`config.mk`:
```
export PLATFORM = asap7
export DESIGN_NAME = stickman_motion_ctrl_flat
export DESIGN_NICKNAME = d
export VERILOG_FILES = /design/src/rtl/stickman_motion_ctrl_if.sv /design/src/rtl/stickman_motion_ctrl.sv /design/src/flat_wrapper.sv
export SDC_FILE = /design/constraint.sdc
export NUM_CORES = 1
export LEC_CHECK = 0
export BUFFER_PORTS_ARGS = -buffer_cell BUFx2_ASAP7_75t_R
export CAP_MARGIN = 20
export CELL_PAD_IN_SITES_DETAIL_PLACEMENT = 0
export CELL_PAD_IN_SITES_GLOBAL_PLACEMENT = 2
export CORE_ASPECT_RATIO = 1.1
export CORE_MARGIN = 1
export CORE_UTILIZATION = 30
export CORNER = TC
export CTS_BUF_LIST = BUFx4_ASAP7_75t_R
export DETAILED_ROUTE_END_ITERATION = 8
export PLACE_DENSITY_LB_ADDON = 0.1
export SYNTH_ARGS = -nofsm -noshare
export SYNTH_HDL_FRONTEND = slang
export SYNTH_SLANG_ARGS = --single-unit
```
`constraint.sdc`:
```
# times in ps, capacitances in fF
create_clock -name Clk -period 1100 [get_ports Clk]
set_input_delay 220 -clock Clk [delete_from_list [all_inputs] [get_ports Clk]]
set_output_delay 220 -clock Clk [all_outputs]
set_load 2 [all_outputs]
```
`src/rtl/stickman_motion_ctrl_if.sv`:
```
// Bundle of the stickman controller's keyboard/collision inputs and its
// sprite/score outputs. The game side (master) drives keycode and collide;
// the controller (slave) returns position, speed, state and score.
interface stickman_motion_ctrl_if;
   logic [7:0]  keycode;
   logic        collide;
   logic [9:0]  Y_Pos;
   logic [3:0]  Y_Vel;
   logic [2:0]  state;
   logic        airborne;
   logic        game_over;
   logic [15:0] score;

   modport master (
      output keycode, collide,
      input  Y_Pos, Y_Vel, state, airborne, game_over, score
   );

   modport slave (
      input  keycode, collide,
      output Y_Pos, Y_Vel, state, airborne, game_over, score
   );
endinterface

```
`src/rtl/stickman_motion_ctrl.sv`:
```
// stickman_motion_ctrl: per-frame vertical motion and game-state controller.
// A synchronised frame_clk rising edge produces a one-Clk tick; on each tick
// the FSM (IDLE/GROUND/RISE/FALL/DEAD) advances, the head Y position moves by
// the current speed under gravity, and the survival score counts up.
module stickman_motion_ctrl #(
   parameter logic [9:0] Y_GROUND  = 10'd300,
   parameter logic [9:0] Y_CEIL    = 10'd10,
   parameter logic [3:0] JUMP_V0   = 4'd8,
   parameter logic [3:0] GRAVITY   = 4'd1,
   parameter logic [3:0] MAX_FALL  = 4'd8,
   parameter logic [7:0] KEY_JUMP  = 8'h2c,
   parameter logic [7:0] KEY_START = 8'h28
) (
   input  logic                         Clk,
   input  logic                         Reset_n,
   input  logic                         frame_clk,
   stickman_motion_ctrl_if.slave        motion
);

   typedef enum logic [2:0] {
      IDLE   = 3'd0,
      GROUND = 3'd1,
      RISE   = 3'd2,
      FALL   = 3'd3,
      DEAD   = 3'd4
   } state_t;

   // Score counter that sticks at its maximum instead of wrapping.
   function automatic logic [15:0] sat_inc(input logic [15:0] s);
      return (s == 16'hFFFF) ? s : s + 16'd1;
   endfunction

   logic        fc_sync1_q, fc_sync2_q, fc_dly_q;
   logic        tick;
   state_t      state_q, state_d;
   logic [9:0]  y_q, y_d;
   logic [3:0]  v_q, v_d;
   logic [15:0] score_q, score_d;
   logic        jp_prev_q, jp_prev_d;

   logic        key_jump, key_start, jump_req;
   logic [4:0]  vsum_w;
   logic [3:0]  vn_w;
   logic [10:0] y_w, rise_lim_w, fall_sum_w;

   // Two-flop synchroniser plus delay flop; preset to 1 so a tick needs a
   // genuine low-to-high frame_clk transition after reset.
   always_ff @(posedge Clk or negedge Reset_n) begin
      if (!Reset_n) begin
         fc_sync1_q <= 1'b1;
         fc_sync2_q <= 1'b1;
         fc_dly_q   <= 1'b1;
      end else begin
         fc_sync1_q <= frame_clk;
         fc_sync2_q <= fc_sync1_q;
         fc_dly_q   <= fc_sync2_q;
      end
   end

   assign tick      = fc_sync2_q & ~fc_dly_q;
   assign key_jump  = (motion.keycode == KEY_JUMP);
   assign key_start = (motion.keycode == KEY_START);
   assign jump_req  = key_jump & ~jp_prev_q;

   // Fall speed after gravity, capped at terminal speed; position sums are
   // kept one bit wider so comparisons never wrap.
   assign vsum_w     = {1'b0, v_q} + {1'b0, GRAVITY};
   assign vn_w       = (vsum_w > {1'b0, MAX_FALL}) ? MAX_FALL : vsum_w[3:0];
   assign y_w        = {1'b0, y_q};
   assign rise_lim_w = {1'b0, Y_CEIL} + {7'd0, v_q};
   assign fall_sum_w = y_w + {7'd0, vn_w};

   // State, position, speed, score and jump-key history registers.
   always_ff @(posedge Clk or negedge Reset_n) begin
      if (!Reset_n) begin
         state_q   <= IDLE;
         y_q       <= Y_GROUND;
         v_q       <= 4'd0;
         score_q   <= 16'd0;
         jp_prev_q <= 1'b0;
      end else begin
         state_q   <= state_d;
         y_q       <= y_d;
         v_q       <= v_d;
         score_q   <= score_d;
         jp_prev_q <= jp_prev_d;
      end
   end

   // Next-state and motion update, applied only on frame ticks.
   always_comb begin
      state_d   = state_q;
      y_d       = y_q;
      v_d       = v_q;
      score_d   = score_q;
      jp_prev_d = jp_prev_q;
      if (tick) begin
         jp_prev_d = key_jump;
         case (state_q)
            IDLE: begin
               y_d = Y_GROUND;
               v_d = 4'd0;
               if (key_start) begin
                  state_d = GROUND;
                  score_d = 16'd0;
               end
            end
            GROUND: begin
               if (motion.collide) begin
                  state_d = DEAD;
               end else begin
                  score_d = sat_inc(score_q);
                  if (jump_req) begin
                     state_d = RISE;
                     v_d     = JUMP_V0;
                  end
               end
            end
            RISE: begin
               if (motion.collide) begin
                  state_d = DEAD;
               end else begin
                  score_d = sat_inc(score_q);
                  if (y_w < rise_lim_w) begin
                     y_d     = Y_CEIL;
                     v_d     = 4'd0;
                     state_d = FALL;
                  end else begin
                     y_d = y_q - {6'd0, v_q};
                     if (v_q <= GRAVITY) begin
                        v_d     = 4'd0;
                        state_d = FALL;
                     end else begin
                        v_d = v_q - GRAVITY;
                     end
                  end
               end
            end
            FALL: begin
               if (motion.collide) begin
                  state_d = DEAD;
               end else begin
                  score_d = sat_inc(score_q);
                  if (fall_sum_w >= {1'b0, Y_GROUND}) begin
                     y_d     = Y_GROUND;
                     v_d     = 4'd0;
                     state_d = GROUND;
                  end else begin
                     y_d = fall_sum_w[9:0];
                     v_d = vn_w;
                  end
               end
            end
            DEAD: begin
               if (key_start) begin
                  state_d = IDLE;
                  y_d     = Y_GROUND;
                  v_d     = 4'd0;
               end
            end
            default: begin
               state_d = IDLE;
               y_d     = Y_GROUND;
               v_d     = 4'd0;
            end
         endcase
      end
   end

   assign motion.Y_Pos     = y_q;
   assign motion.Y_Vel     = v_q;
   assign motion.state     = state_q;
   assign motion.airborne  = (state_q == RISE) || (state_q == FALL);
   assign motion.game_over = (state_q == DEAD);
   assign motion.score     = score_q;

endmodule

```
`src/flat_wrapper.sv`:
```
// flat-port wrapper written by rule: the top's interface ports become plain ports
module stickman_motion_ctrl_flat 
#(
   parameter logic [9:0] Y_GROUND  = 10'd300,
   parameter logic [9:0] Y_CEIL    = 10'd10,
   parameter logic [3:0] JUMP_V0   = 4'd8,
   parameter logic [3:0] GRAVITY   = 4'd1,
   parameter logic [3:0] MAX_FALL  = 4'd8,
   parameter logic [7:0] KEY_JUMP  = 8'h2c,
   parameter logic [7:0] KEY_START = 8'h28
)
  (Clk, Reset_n, frame_clk, motion_keycode, motion_collide, motion_Y_Pos, motion_Y_Vel, motion_state, motion_airborne, motion_game_over, motion_score);
  stickman_motion_ctrl_if motion_i ();
  input  logic Clk;
  input  logic Reset_n;
  input  logic frame_clk;
  input wire logic [$bits(motion_i.keycode)-1:0] motion_keycode;
  input wire logic [$bits(motion_i.collide)-1:0] motion_collide;
  output wire logic [$bits(motion_i.Y_Pos)-1:0] motion_Y_Pos;
  output wire logic [$bits(motion_i.Y_Vel)-1:0] motion_Y_Vel;
  output wire logic [$bits(motion_i.state)-1:0] motion_state;
  output wire logic [$bits(motion_i.airborne)-1:0] motion_airborne;
  output wire logic [$bits(motion_i.game_over)-1:0] motion_game_over;
  output wire logic [$bits(motion_i.score)-1:0] motion_score;
  assign motion_i.keycode = motion_keycode;
  assign motion_i.collide = motion_collide;
  assign motion_Y_Pos = motion_i.Y_Pos;
  assign motion_Y_Vel = motion_i.Y_Vel;
  assign motion_state = motion_i.state;
  assign motion_airborne = motion_i.airborne;
  assign motion_game_over = motion_i.game_over;
  assign motion_score = motion_i.score;
  stickman_motion_ctrl #(.Y_GROUND(Y_GROUND), .Y_CEIL(Y_CEIL), .JUMP_V0(JUMP_V0), .GRAVITY(GRAVITY), .MAX_FALL(MAX_FALL), .KEY_JUMP(KEY_JUMP), .KEY_START(KEY_START)) u_core (.Clk(Clk), .Reset_n(Reset_n), .frame_clk(frame_clk), .motion(motion_i));
endmodule
```
==> summary.txt, run 1 <==
Setup path
  – WP data arrival: 567 ps
  – Worst EP required: 1140 ps
  – Worst Setup End Kind: register
  – Crit path max fanout: 11
  – CP Launch Type: register
  – WS Path Type: reg2reg

Detailed routing
  – Vias: 3344
  – Final ANT Viol Nets: 0
  – WL per Instance: 2.06 um
  – Wl on M2: 458 um
  – M3 Routed Length: 466 um
  – Drt initial violations: 53
  – DRC: 0
  – Final WL: 1.03 mm
  – M4 Routed Length: 82 um
  – Initial DRT Pass Iterations: 4
  – Number of vias per cell: 6.69

Pwr
  – Sw frac: 49.1%
  – Psw: 0.123 mW
  – Combinational share of power: 62.7%
  – Power Dens Cells: 5040 nW/um2
  – VDD IR max: 1.15 mV
  – Flop pwr share: 27.4%
  – Pleak: 35.8 nW
  – Int Power: 0.127 mW
  – Clk pwr share: 9.9%

Hold path
  – Min-Delay Path Class: reg2reg

Floorplan
  – Die Span Y: 14.6 um
  – # IOs: 47
  – Die X: 13.4 um
  – Initial Util: 30.5%
  – Die ar.: 196 um2
  – Core area: 142 um2
  – Floorplan row count: 46

Finish
  – Layout area overhead: 15.1%
  – Final Util: 35.1%
  – Nets: 424
  – Antenna cells: 0
  – Share of cells above drive strength 1: 32.1%
  – Fill count: 770

Synth
  – Yosys warns: 1
  – Post-synth top area share: 32.5%
  – Fraction of registers with async set/reset: 100%
  – Synthesized area per cell: 0.127 um2
  – Mapped Cells: 340
  – Seq/Total Area, Yosys: 32.5%
  – Synthesized area: 43.1 um2
  – Post-synth top flop: DFFASRHQNx1
  – Synthesized flop and latch total: 37
  – Cell taking the most area after synthesis: DFFASRHQNx1
  – Ranking of synthesized cells by area: DFFASRHQNx1 33%, AO21x1 7.3%, OA21x2 5.0%
  – Synth unique cells: 40

STA
  – Finish-stage setup viols: 0
  – Minimum clock period: 527 ps
  – Final Skew: 3.54 ps
  – Final hold viol count: 0
  – Final worst slack: 573 ps
  – Max Clk Rate: 1900 MHz
  – Final worst path period share: 47.9%
  – Rel. slew slack: 37.0%
  – Max-slew violation count: 0
  – RSZ-0062 raised after global routing: false
  – Setup TNS: 0 ps
  – Slew @ Worst Pin: 202 ps

Global route
  – Vias in the first global route: 3097
  – GR Overflow Total: 0
  – First-pass GRT wire length: 1.63 mm
  – Pin count of the biggest net entering global routing: 38
  – Tot GR Track Use: 6.64%

Outcome
  – Status: finished clean

Clocking
  – # clock sinks: 37
  – Post-CTS Setup Repair Bufs: 0
  – Total CTS buffers: 5
  – CTS Root Buffer Type: BUFx4
  – Worst-skew pair later-pin latency: 58 ps
  – Worst-path clk slew: 25 ps
  – CTS Hold Bufs: 0
  – Clk buf depth: 2
  – PostCTS Resize Cnt: 0
  – Clock H-tree levels: 2
  – CTS tree: done

Placed design
  – Port buffer count: 46
  – HPWL Detailed: 742 um
  – Pre-CTS setup slack: 560 ps
  – Gpl congestion: 0.516

Run
  – MaxCap Viol Count: 0
-- power groups by stage --
stage,sequential (mW),combinational [mW],clock [mW]
final,0.0685,0.157,0.0247
after global routing,0.0703,0.166,0.0269
after floorplan,0.0534,0.153,0
after global placement,0.0700,0.158,0
after detailed placement,0.0696,0.158,0
after CTS,0.0686,0.159,0.0259
-- per-stage QoR --
| step | area, um2 | hold slack [ps] | cells | power (mW) |
|---|---|---|---|---|
| global placement | 48.9 | 47.3 | 492 | 0.228 |
| floorplan | 44.7 | 46.6 | 376 | 0.207 |
| detailed placement | 48.9 | 47.5 | 492 | 0.228 |
| finish | 49.7 | 46.2 | 500 | 0.250 |
| CTS | 49.7 | 46.7 | 500 | 0.253 |
| global route | 49.7 | 47.9 | 500 | 0.264 |
-- layout make-up --
cell class | count | area, um2 | area share [%]
timing repair buffer | 46 | 3.35 | 6.75
tap | 92 | 2.68 | 5.40
tie | 37 | 1.62 | 3.26
clock inverter | 3 | 0.219 | 0.440
sequential | 37 | 14.0 | 28.2
inverter | 45 | 1.97 | 3.96
multi-input combinational | 235 | 25.3 | 50.9
clock buffer | 5 | 0.510 | 1.03
-- registers in the layout (all words and copies together) (netlist names) --
register,count
u_core.motion.Y_Vel,4
u_core.fc_sync1_q,1
u_core.motion.score,16
u_core.jp_prev_q,1
u_core.motion.Y_Pos,10
u_core.motion.state,3
u_core.fc_dly_q,1
u_core.fc_sync2_q,1
-- kinds of logic after synthesis --
group	synth area share (%)
other	0.101
adder cells (fa/ha/maj)	2.67
XOR/XNOR	3.35
flip-flops	32.5
buffers and inverters	8.76
AND/OR/NAND/NOR	24.5
AO/OA/AOI/OAI	28.1
-- synth_stat cells, drive strengths merged, types with 4 or more instances --
cell,instances
AND2,9
AND3,22
AO21,36
AO32,11
AOI21,9
BUF,22
DFFASRHQN,37
FA,5
INV,45
NAND2,12
NOR2,14
NOR3,4
OA21,21
OA211,6
OAI21,11
OR2,18
OR3,16
OR4,7
XNOR2,9
-- worst paths after layout --
check,from,slack [ps],depth (start not counted),to
setup / recovery,u_core.motion.Y_Vel[0],573,12,u_core.motion.Y_Pos[8]
hold / removal,u_core.fc_sync1_q,46,1,u_core.fc_sync2_q
setup reg to reg,u_core.motion.Y_Vel[0],573,12,u_core.motion.Y_Pos[8]
hold reg to reg,u_core.fc_sync1_q,46,1,u_core.fc_sync2_q
max in group asynchronous,Reset_n,817,1,u_core.motion.Y_Pos[5]
min in group asynchronous,Reset_n,192,1,u_core.motion.Y_Pos[1]
-- layer usage --
layer	global-route usage [%]	part of all wire [%]	vias up
M1	-	-	1270
M2	16.4	44	1895
M3	12.0	45	154
M4	2.59	8.0	25
M5	1.57	2.2	0
M6	0	0	0
M7	0	0	-
-- worst max-delay path: stages (launching register included) --
cell and delay, ps:
DFFASRHQNx1 99, INVx1 59, AND2x2 38, FAx1 26, FAx1 39, FAx1 42
INVx1 23, AND3x1 45, AND3x1 35, XNOR2x2 38, OA211x2 31, OA21x2 19
AOI21x1 12
-- placed cells by master, fill, tap and decap left out, types with 4 or more instances in the layout --
| cell type | n |
|---|---|
| TIEHIx1 | 37 |
| OA21x2 | 21 |
| DFFASRHQNx1 | 37 |
| OR4x1 | 7 |
| NOR2x1 | 14 |
| AOI21x1 | 9 |
| NAND2x1 | 11 |
| FAx1 | 5 |
| NOR3x1 | 4 |
| AO32x1 | 8 |
| OA211x2 | 6 |
| BUFx4 | 5 |
| INVx1 | 45 |
| OAI21x1 | 11 |
| XNOR2x2 | 9 |
| OR2x2 | 18 |
| AND3x1 | 22 |
| AO21x1 | 36 |
| BUFx2 | 46 |
| AND2x2 | 9 |
| OR3x1 | 15 |
(Power assumes the default switching activity.)
==> inputs of run 2 (changes only) <==
==> constraint.sdc (replaced) <==
# times in ps, capacitances in fF
create_clock -name Clk -period 530 [get_ports Clk]
set_input_delay 106 -clock Clk [delete_from_list [all_inputs] [get_ports Clk]]
set_output_delay 106 -clock Clk [all_outputs]
set_load 2 [all_outputs]
==> run 2 against run 1 <==
Effect of this change: sequential power up 93%; clock skew up 0.39 ps; critical endpoint is now u_core.motion.Y_Vel[1]; setup slack worse by 510 ps; utilization up 0.31 points; global-route usage down 0.13 points.
==> summary.txt, run 2 (synthesis gave the netlist of run 1 again) <==
Detailed routing
  – WL per Instance: 2.04 um (was 2.06 um)
  – Initial DRT Pass Iterations: 4 (unchanged)
  – Vias: 3412 (was 3344)
  – Drt initial violations: 91 (was 53)
  – Final WL: 1.03 mm (about the same)
  – Final ANT Viol Nets: 0 (unchanged)
  – Number of vias per cell: 6.76 (was 6.69)
  – DRC: 0 (unchanged)

STA
  – Max Clk Rate: 2130 MHz (was 1900 MHz)
  – Final worst slack: 60.5 ps (was 573 ps)
  – Setup TNS: 0 ps (unchanged)
  – Final worst path period share: 88.6% (was 47.9%)
  – Final hold viol count: 0 (unchanged)
  – Rel. slew slack: 38.4% (was 37.0%)
  – Finish-stage setup viols: 0 (unchanged)
  – Final Skew: 3.94 ps (was 3.54 ps)
  – Final hold slack: 45.1 ps (was 46.2 ps)
  – RSZ-0062 raised after global routing: false (unchanged)
  – Minimum clock period: 470 ps (was 527 ps)
  – Slew @ Worst Pin: 197 ps (was 202 ps)
  – Max-slew violation count: 0 (unchanged)

Clocking
  – Post-CTS Setup Repair Bufs: 0 (unchanged)
  – # clock sinks: 37 (unchanged)
  – CTS tree: done (unchanged)
  – PostCTS Resize Cnt: 0 (unchanged)
  – Clock H-tree levels: 2 (unchanged)
  – CTS Hold Bufs: 0 (unchanged)
  – Clk buf depth: 2 (unchanged)
  – Worst-path clk slew: 25 ps (about the same)
  – CTS Root Buffer Type: BUFx4 (unchanged)
  – Total CTS buffers: 5 (unchanged)
  – Worst-skew pair later-pin latency: 59 ps (was 58 ps)

Global route
  – M4 Track Usage GR: 2.61% (was 2.59%)
  – GR Overflow Total: 0 (unchanged)
  – Tot GR Track Use: 6.51% (was 6.64%)
  – M3 Use GR: 11.5% (was 12.0%)
  – M2 Track Usage GR: 16.1% (was 16.4%)
  – First-pass GRT wire length: 1.59 mm (was 1.63 mm)
  – Vias in the first global route: 3087 (was 3097)
  – Most crowded layer after global routing: M2 (unchanged)
  – Pin count of the biggest net entering global routing: 38 (unchanged)

Setup path
  – Bufs and invs on worst path: 0 (was 2)
  – Crit path max-delay family: compound AO/OA/AOI/OAI gates (was simple AND/OR/NAND/NOR gates)
  – Worst reg2reg endpoint: u_core.motion.Y_Vel[1] (was u_core.motion.Y_Pos[8])
  – Worst Setup End Kind: register (unchanged)
  – R2R Setup Slk: 60 ps (was 573 ps)
  – CP max stage delay: 99 ps (about the same)
  – Worst EP required: 585 ps (was 1140 ps)
  – Worst r2r src: u_core.motion.Y_Vel[1] (was u_core.motion.Y_Vel[0])
  – Crit path max fanout: 12 (was 11)
  – CP Launch Type: register (unchanged)
  – WP data arrival: 524 ps (was 567 ps)
  – Crit-path cells: OR2x2 -> NAND2x1 -> AND3x1 -> FAx1 -> OA21x2 -> AO221x1 -> AND3x1 -> OA21x2 -> OA31x2 -> AO32x1 -> OA211x2 (was INVx1 -> AND2x2 -> FAx1 -> FAx1 -> FAx1 -> INVx1 -> AND3x1 -> AND3x1 -> XNOR2x2 -> OA211x2 -> OA21x2 -> AOI21x1)
  – Slowest CP cell: DFFASRHQNx1 (unchanged)
  – R2R depth: 11 (was 12)
  – WS Path Type: reg2reg (unchanged)

Hold path
  – Hold Crit Endpoint: u_core.fc_sync1_q (was u_core.fc_sync2_q)
  – Hold path depth: 1 (unchanged)
  – Min-Delay Path Class: in2reg (was reg2reg)
  – Hold_sp: frame_clk (was u_core.fc_sync1_q)

Placed design
  – Placed insts: 497 (was 492)
  – Gpl congestion: 0.534 (was 0.516)
  – Pre-CTS setup slack: 66.2 ps (was 560 ps)
  – Port buffer count: 46 (unchanged)
  – HPWL Detailed: 756 um (was 742 um)

Finish
  – Layout Cells excl Fill: 505 (was 500)
  – Largest register FFs: 16 (unchanged)
  – Layout area overhead: 16.2% (was 15.1%)
  – Share of cells above drive strength 1: 32.9% (was 32.1%)
  – Final Util: 35.4% (was 35.1%)
  – Commonest cells after routing, fill and taps aside: 46 x BUFx2, 45 x INVx1, 37 x DFFASRHQNx1, 37 x TIEHIx1, 36 x AO21x1 (unchanged)
  – Antenna cells: 0 (unchanged)
  – Most common cell after layout, fill and taps aside: BUFx2 (unchanged)
  – Nets: 429 (was 424)

Floorplan
  – Die Span Y: 14.6 um (unchanged)
  – Floorplan row count: 46 (unchanged)
  – Core area: 142 um2 (unchanged)
  – # IOs: 47 (unchanged)
  – Die X: 13.4 um (unchanged)
  – Die ar.: 196 um2 (unchanged)
  – Initial Util: 30.5% (unchanged)

Pwr
  – Int Power: 0.268 mW (was 0.127 mW)
  – Combinational share of power: 65.0% (was 62.7%)
  – Power Dens Cells: 10500 nW/um2 (was 5040 nW/um2)
  – Clk pwr share: 9.9% (about the same)
  – Psw: 0.257 mW (was 0.123 mW)
  – Pleak: 36.6 nW (was 35.8 nW)
  – Flop pwr share: 25.2% (was 27.4%)
  – Sw frac: 48.9% (was 49.1%)
  – VDD IR max: 2.45 mV (was 1.15 mV)

Outcome
  – Status: finished clean (unchanged)

Run
  – MaxCap Viol Count: 0 (unchanged)
[run 2: changes by cell type in the layout (fill, tap and decap cells not counted)]
cell	previous run	this run
BUFx3	0	5
[run 2: worst max path at each step]
stage	end	slack (ps)	from	depth (start not counted)
after global routing	u_core.motion.Y_Pos[4]	48	u_core.motion.Y_Vel[1]	9
after CTS	u_core.motion.Y_Pos[4]	63	u_core.motion.Y_Vel[1]	9
final	u_core.motion.Y_Vel[1]	60	u_core.motion.Y_Vel[1]	11
after global placement	u_core.motion.Y_Pos[4]	68	u_core.motion.Y_Vel[1]	9
after detailed placement	u_core.motion.Y_Pos[4]	66	u_core.motion.Y_Vel[1]	9
after floorplan	u_core.motion.Y_Pos[8]	53	u_core.motion.Y_Vel[1]	12
[run 2: metrics by stage]
stage	power (mW)	instance area, um2
floorplan	0.429	44.7
global placement	0.479	49.4
detailed placement	0.477	49.4
CTS	0.529	50.1
global route	0.550	50.1
finish	0.525	50.1
[run 2: cell type report]
class | instances | area [um2]
clock buffers | 5 | 0.510
clock inverters | 3 | 0.219
fillers | 734 | 91.4
inverters | 45 | 1.97
multi-input cells | 235 | 25.3
flip-flops and latches | 37 | 14.0
well taps | 92 | 2.68
tie cells | 37 | 1.62
repair buffers | 51 | 3.79
[run 2: worst reg2reg max path: stages (launching register included)]
cell and delay (ps):
DFFASRHQNx1 99, OR2x2 47, NAND2x1 13, AND3x1 37
FAx1 31, OA21x2 27, AO221x1 42, AND3x1 24
OA21x2 25, OA31x2 45, AO32x1 41, OA211x2 37
[run 2: per-layer routing]
layer / share of wire, % / routed length [um]
M2: 46 / 474
M3: 44 / 457
M4: 6.9 / 71
M5: 2.7 / 28
M6: 0 / 0
M7: 0 / 0
[run 2: power groups by stage]
stage / clock network [mW] / logic [mW] / registers [mW]
finish: 0.0517 / 0.341 / 0.132
global route: 0.0557 / 0.359 / 0.135
CTS: 0.0531 / 0.343 / 0.132
detailed placement: 0 / 0.342 / 0.134
global placement: 0 / 0.344 / 0.135
floorplan: 0 / 0.318 / 0.111
==> inputs of run 3 (changes only) <==
--- a/config.mk
+++ b/config.mk
@@ -11,11 +11,12 @@
 export CELL_PAD_IN_SITES_GLOBAL_PLACEMENT = 2
 export CORE_ASPECT_RATIO = 1.1
 export CORE_MARGIN = 1
-export CORE_UTILIZATION = 30
+export CORE_UTILIZATION = 39
 export CORNER = TC
 export CTS_BUF_LIST = BUFx4_ASAP7_75t_R
 export DETAILED_ROUTE_END_ITERATION = 8
 export PLACE_DENSITY_LB_ADDON = 0.1
+export REMOVE_ABC_BUFFERS = 1
 export SYNTH_ARGS = -nofsm -noshare
 export SYNTH_HDL_FRONTEND = slang
 export SYNTH_SLANG_ARGS = --single-unit
==> run 3 against run 2 <==
Effect of this change: maximum frequency is 0.82% lower; sequential power hardly changed; clock power rose by 3%; clock skew rose by 0.98 ps; first-iteration DRC count shrank 26%; non-clock buffer count is 1 higher; sequential share of layout area is 0.12 points higher; utilization increased by 11 points; critical path type unchanged; die area down 20%; count of clock-buffer cells in the layout unchanged; setup slack lost 3.9 ps; via count decreased by 1.2%; highest routed layer unchanged.
==> summary.txt, run 3 (synthesis gave the netlist of run 1 again) <==
Setup path
  – Crit path max fanout: 12 (unchanged)
  – Worst Setup End Kind: register (unchanged)
  – Worst reg2reg endpoint: u_core.motion.Y_Pos[7] (was u_core.motion.Y_Vel[1])
  – R2R depth: 12 (was 11)
  – CP Capture Point: u_core.motion.Y_Pos[7] (was u_core.motion.Y_Vel[1])
  – Worst r2r src: u_core.motion.Y_Vel[1] (unchanged)
  – CP Launch Type: register (unchanged)
  – CP startpoint: u_core.motion.Y_Vel[1] (unchanged)
  – R2R Setup Slk: 57 ps (was 60 ps)
  – WP data arrival: 516 ps (was 524 ps)
  – Worst EP required: 572 ps (was 585 ps)
  – WS Path Type: reg2reg (unchanged)

Detailed routing
  – Drt initial violations: 67 (was 91)
  – Initial DRT Pass Iterations: 2 (was 4)
  – Final ANT Viol Nets: 0 (unchanged)
  – Vias: 3372 (was 3412)
  – Final WL: 967 um (was 1.03 mm)
  – Number of vias per cell: 6.83 (was 6.76)
  – DRC: 0 (unchanged)
  – WL per Instance: 1.96 um (was 2.04 um)

Pwr
  – Pleak: 36.9 nW (was 36.6 nW)
  – Psw: 0.256 mW (was 0.257 mW)
  – Combinational share of power: 64.9% (was 65.0%)
  – Sw frac: 48.8% (was 48.9%)
  – Clk pwr share: 10.2% (was 9.9%)
  – Power Dens Cells: 10500 nW/um2 (about the same)
  – VDD IR max: 2.87 mV (was 2.45 mV)
  – Int Power: 0.269 mW (was 0.268 mW)
  – Flop pwr share: 25.0% (was 25.2%)

Floorplan
  – Initial Util: 40.0% (was 30.5%)
  – Die Span Y: 13.0 um (was 14.6 um)
  – Core area: 108 um2 (was 142 um2)
  – Floorplan row count: 40 (was 46)
  – # IOs: 47 (unchanged)
  – Die ar.: 157 um2 (was 196 um2)
  – Die X: 12.0 um (was 13.4 um)

Clocking
  – CTS tree: done (unchanged)
  – CTS Root Buffer Type: BUFx4 (unchanged)
  – # clock sinks: 37 (unchanged)
  – Worst-path clk slew: 27 ps (was 25 ps)
  – Clock H-tree levels: 2 (unchanged)
  – PostCTS Resize Cnt: 0 (unchanged)
  – CTS Hold Bufs: 0 (unchanged)
  – Total CTS buffers: 5 (unchanged)
  – Clk buf depth: 2 (unchanged)
  – Worst-skew pair later-pin latency: 58 ps (was 59 ps)
  – Post-CTS Setup Repair Bufs: 0 (unchanged)

Finish
  – Antenna cells: 0 (unchanged)
  – Largest register FFs: 16 (unchanged)
  – Most common cell after layout, fill and taps aside: BUFx2 (unchanged)
  – Final Util: 46.2% (was 35.4%)
  – Layout area overhead: 15.7% (was 16.2%)
  – Layout Cells excl Fill: 494 (was 505)
  – Share of cells above drive strength 1: 33.1% (was 32.9%)
  – Final Instance Area: 49.9 um2 (was 50.1 um2)
  – Nets: 430 (was 429)
  – Fill count: 621 (was 734)
  – Commonest cells after routing, fill and taps aside: 46 x BUFx2, 45 x INVx1, 37 x DFFASRHQNx1, 37 x TIEHIx1, 36 x AO21x1 (unchanged)

STA
  – Setup TNS: 0 ps (unchanged)
  – Final Skew: 4.92 ps (was 3.94 ps)
  – Minimum clock period: 473 ps (was 470 ps)
  – Max-slew violation count: 0 (unchanged)
  – Slew @ Worst Pin: 187 ps (was 197 ps)
  – RSZ-0062 raised after global routing: false (unchanged)
  – Max Clk Rate: 2110 MHz (was 2130 MHz)
  – Rel. slew slack: 41.5% (was 38.4%)
  – Final hold slack: 44.9 ps (was 45.1 ps)
  – Finish-stage setup viols: 0 (unchanged)
  – Final hold viol count: 0 (unchanged)
  – Final worst path period share: 89.3% (was 88.6%)

Hold path
  – Min-Delay Path Class: in2reg (unchanged)

Run
  – MaxCap Viol Count: 0 (unchanged)

Placed design
  – HPWL Detailed: 716 um (was 756 um)
  – Placed Area: 49.1 um2 (was 49.4 um2)
  – Port buffer count: 46 (unchanged)
  – Placed insts: 486 (was 497)
  – Gpl congestion: 0.532 (was 0.534)

Outcome
  – Status: finished clean (unchanged)

Global route
  – GR Overflow Total: 0 (unchanged)
  – Pin count of the biggest net entering global routing: 38 (unchanged)
  – Tot GR Track Use: 7.67% (was 6.51%)
  – Vias in the first global route: 3238 (was 3087)
  – First-pass GRT wire length: 1.57 mm (was 1.59 mm)
## run 3: changes by cell type in the layout (fill, tap and decap cells not counted)
cell,delta
INVx5,+2
BUFx3,+1
INVx4,-1
INVx3,-1
## run 3: metal layers
layer  track usage [%]  wire length, um
M2                16.0              357
M3                17.0              515
M4                1.96               63
M5                2.12               31
M6                   0                0
M7                   0                0
## run 3: layout make-up
cell class / instances / area [um2] / area share (%)
clock buffers: 5 / 0.510 / 1.02
clock inverters: 3 / 0.262 / 0.526
inverters: 45 / 1.97 / 3.95
multi-input cells: 235 / 25.3 / 50.7
flip-flops and latches: 37 / 14.0 / 28.1
well taps: 80 / 2.33 / 4.68
tie cells: 37 / 1.62 / 3.24
repair buffers: 52 / 3.88 / 7.78
## run 3: metrics by stage
stage	total power, mW	worst slack (ps)
4_1_cts	0.528	60.7
6_report	0.525	56.6
2_1_floorplan	0.404	38.6
5_1_grt	0.550	47.7
3_5_place_dp	0.474	66.6
3_3_place_gp	0.474	70.9
## run 3: critical path, stage by stage, from the launching register on
cell and delay [ps]:
DFFASRHQNx1 81, BUFx3 41, NOR2x1 18, AO21x1 25, NOR3x1 20, FAx1 36, XNOR2x2 43, XNOR2x2 33
OA21x2 22, AND3x1 26, OA31x2 47, AND5x1 46, OR3x1 17
## run 3: worst min-delay path by stage
stage                                 start                 to  depth (start not counted)
after global placement    u_core.fc_sync1_q  u_core.fc_sync2_q                          1
after CTS                         frame_clk  u_core.fc_sync1_q                          1
after global routing              frame_clk  u_core.fc_sync1_q                          1
final                             frame_clk  u_core.fc_sync1_q                          1
after floorplan           u_core.fc_sync1_q  u_core.fc_sync2_q                          1
after detailed placement  u_core.fc_sync1_q  u_core.fc_sync2_q                          1
## run 3: power groups by stage
stage / Combinational, mW / Sequential (mW) / Clock (mW)
3_3_place_gp: 0.340 / 0.134 / 0
3_5_place_dp: 0.341 / 0.133 / 0
6_report: 0.341 / 0.131 / 0.0533
4_1_cts: 0.342 / 0.131 / 0.0544
5_1_grt: 0.358 / 0.134 / 0.0572
2_1_floorplan: 0.269 / 0.135 / 0
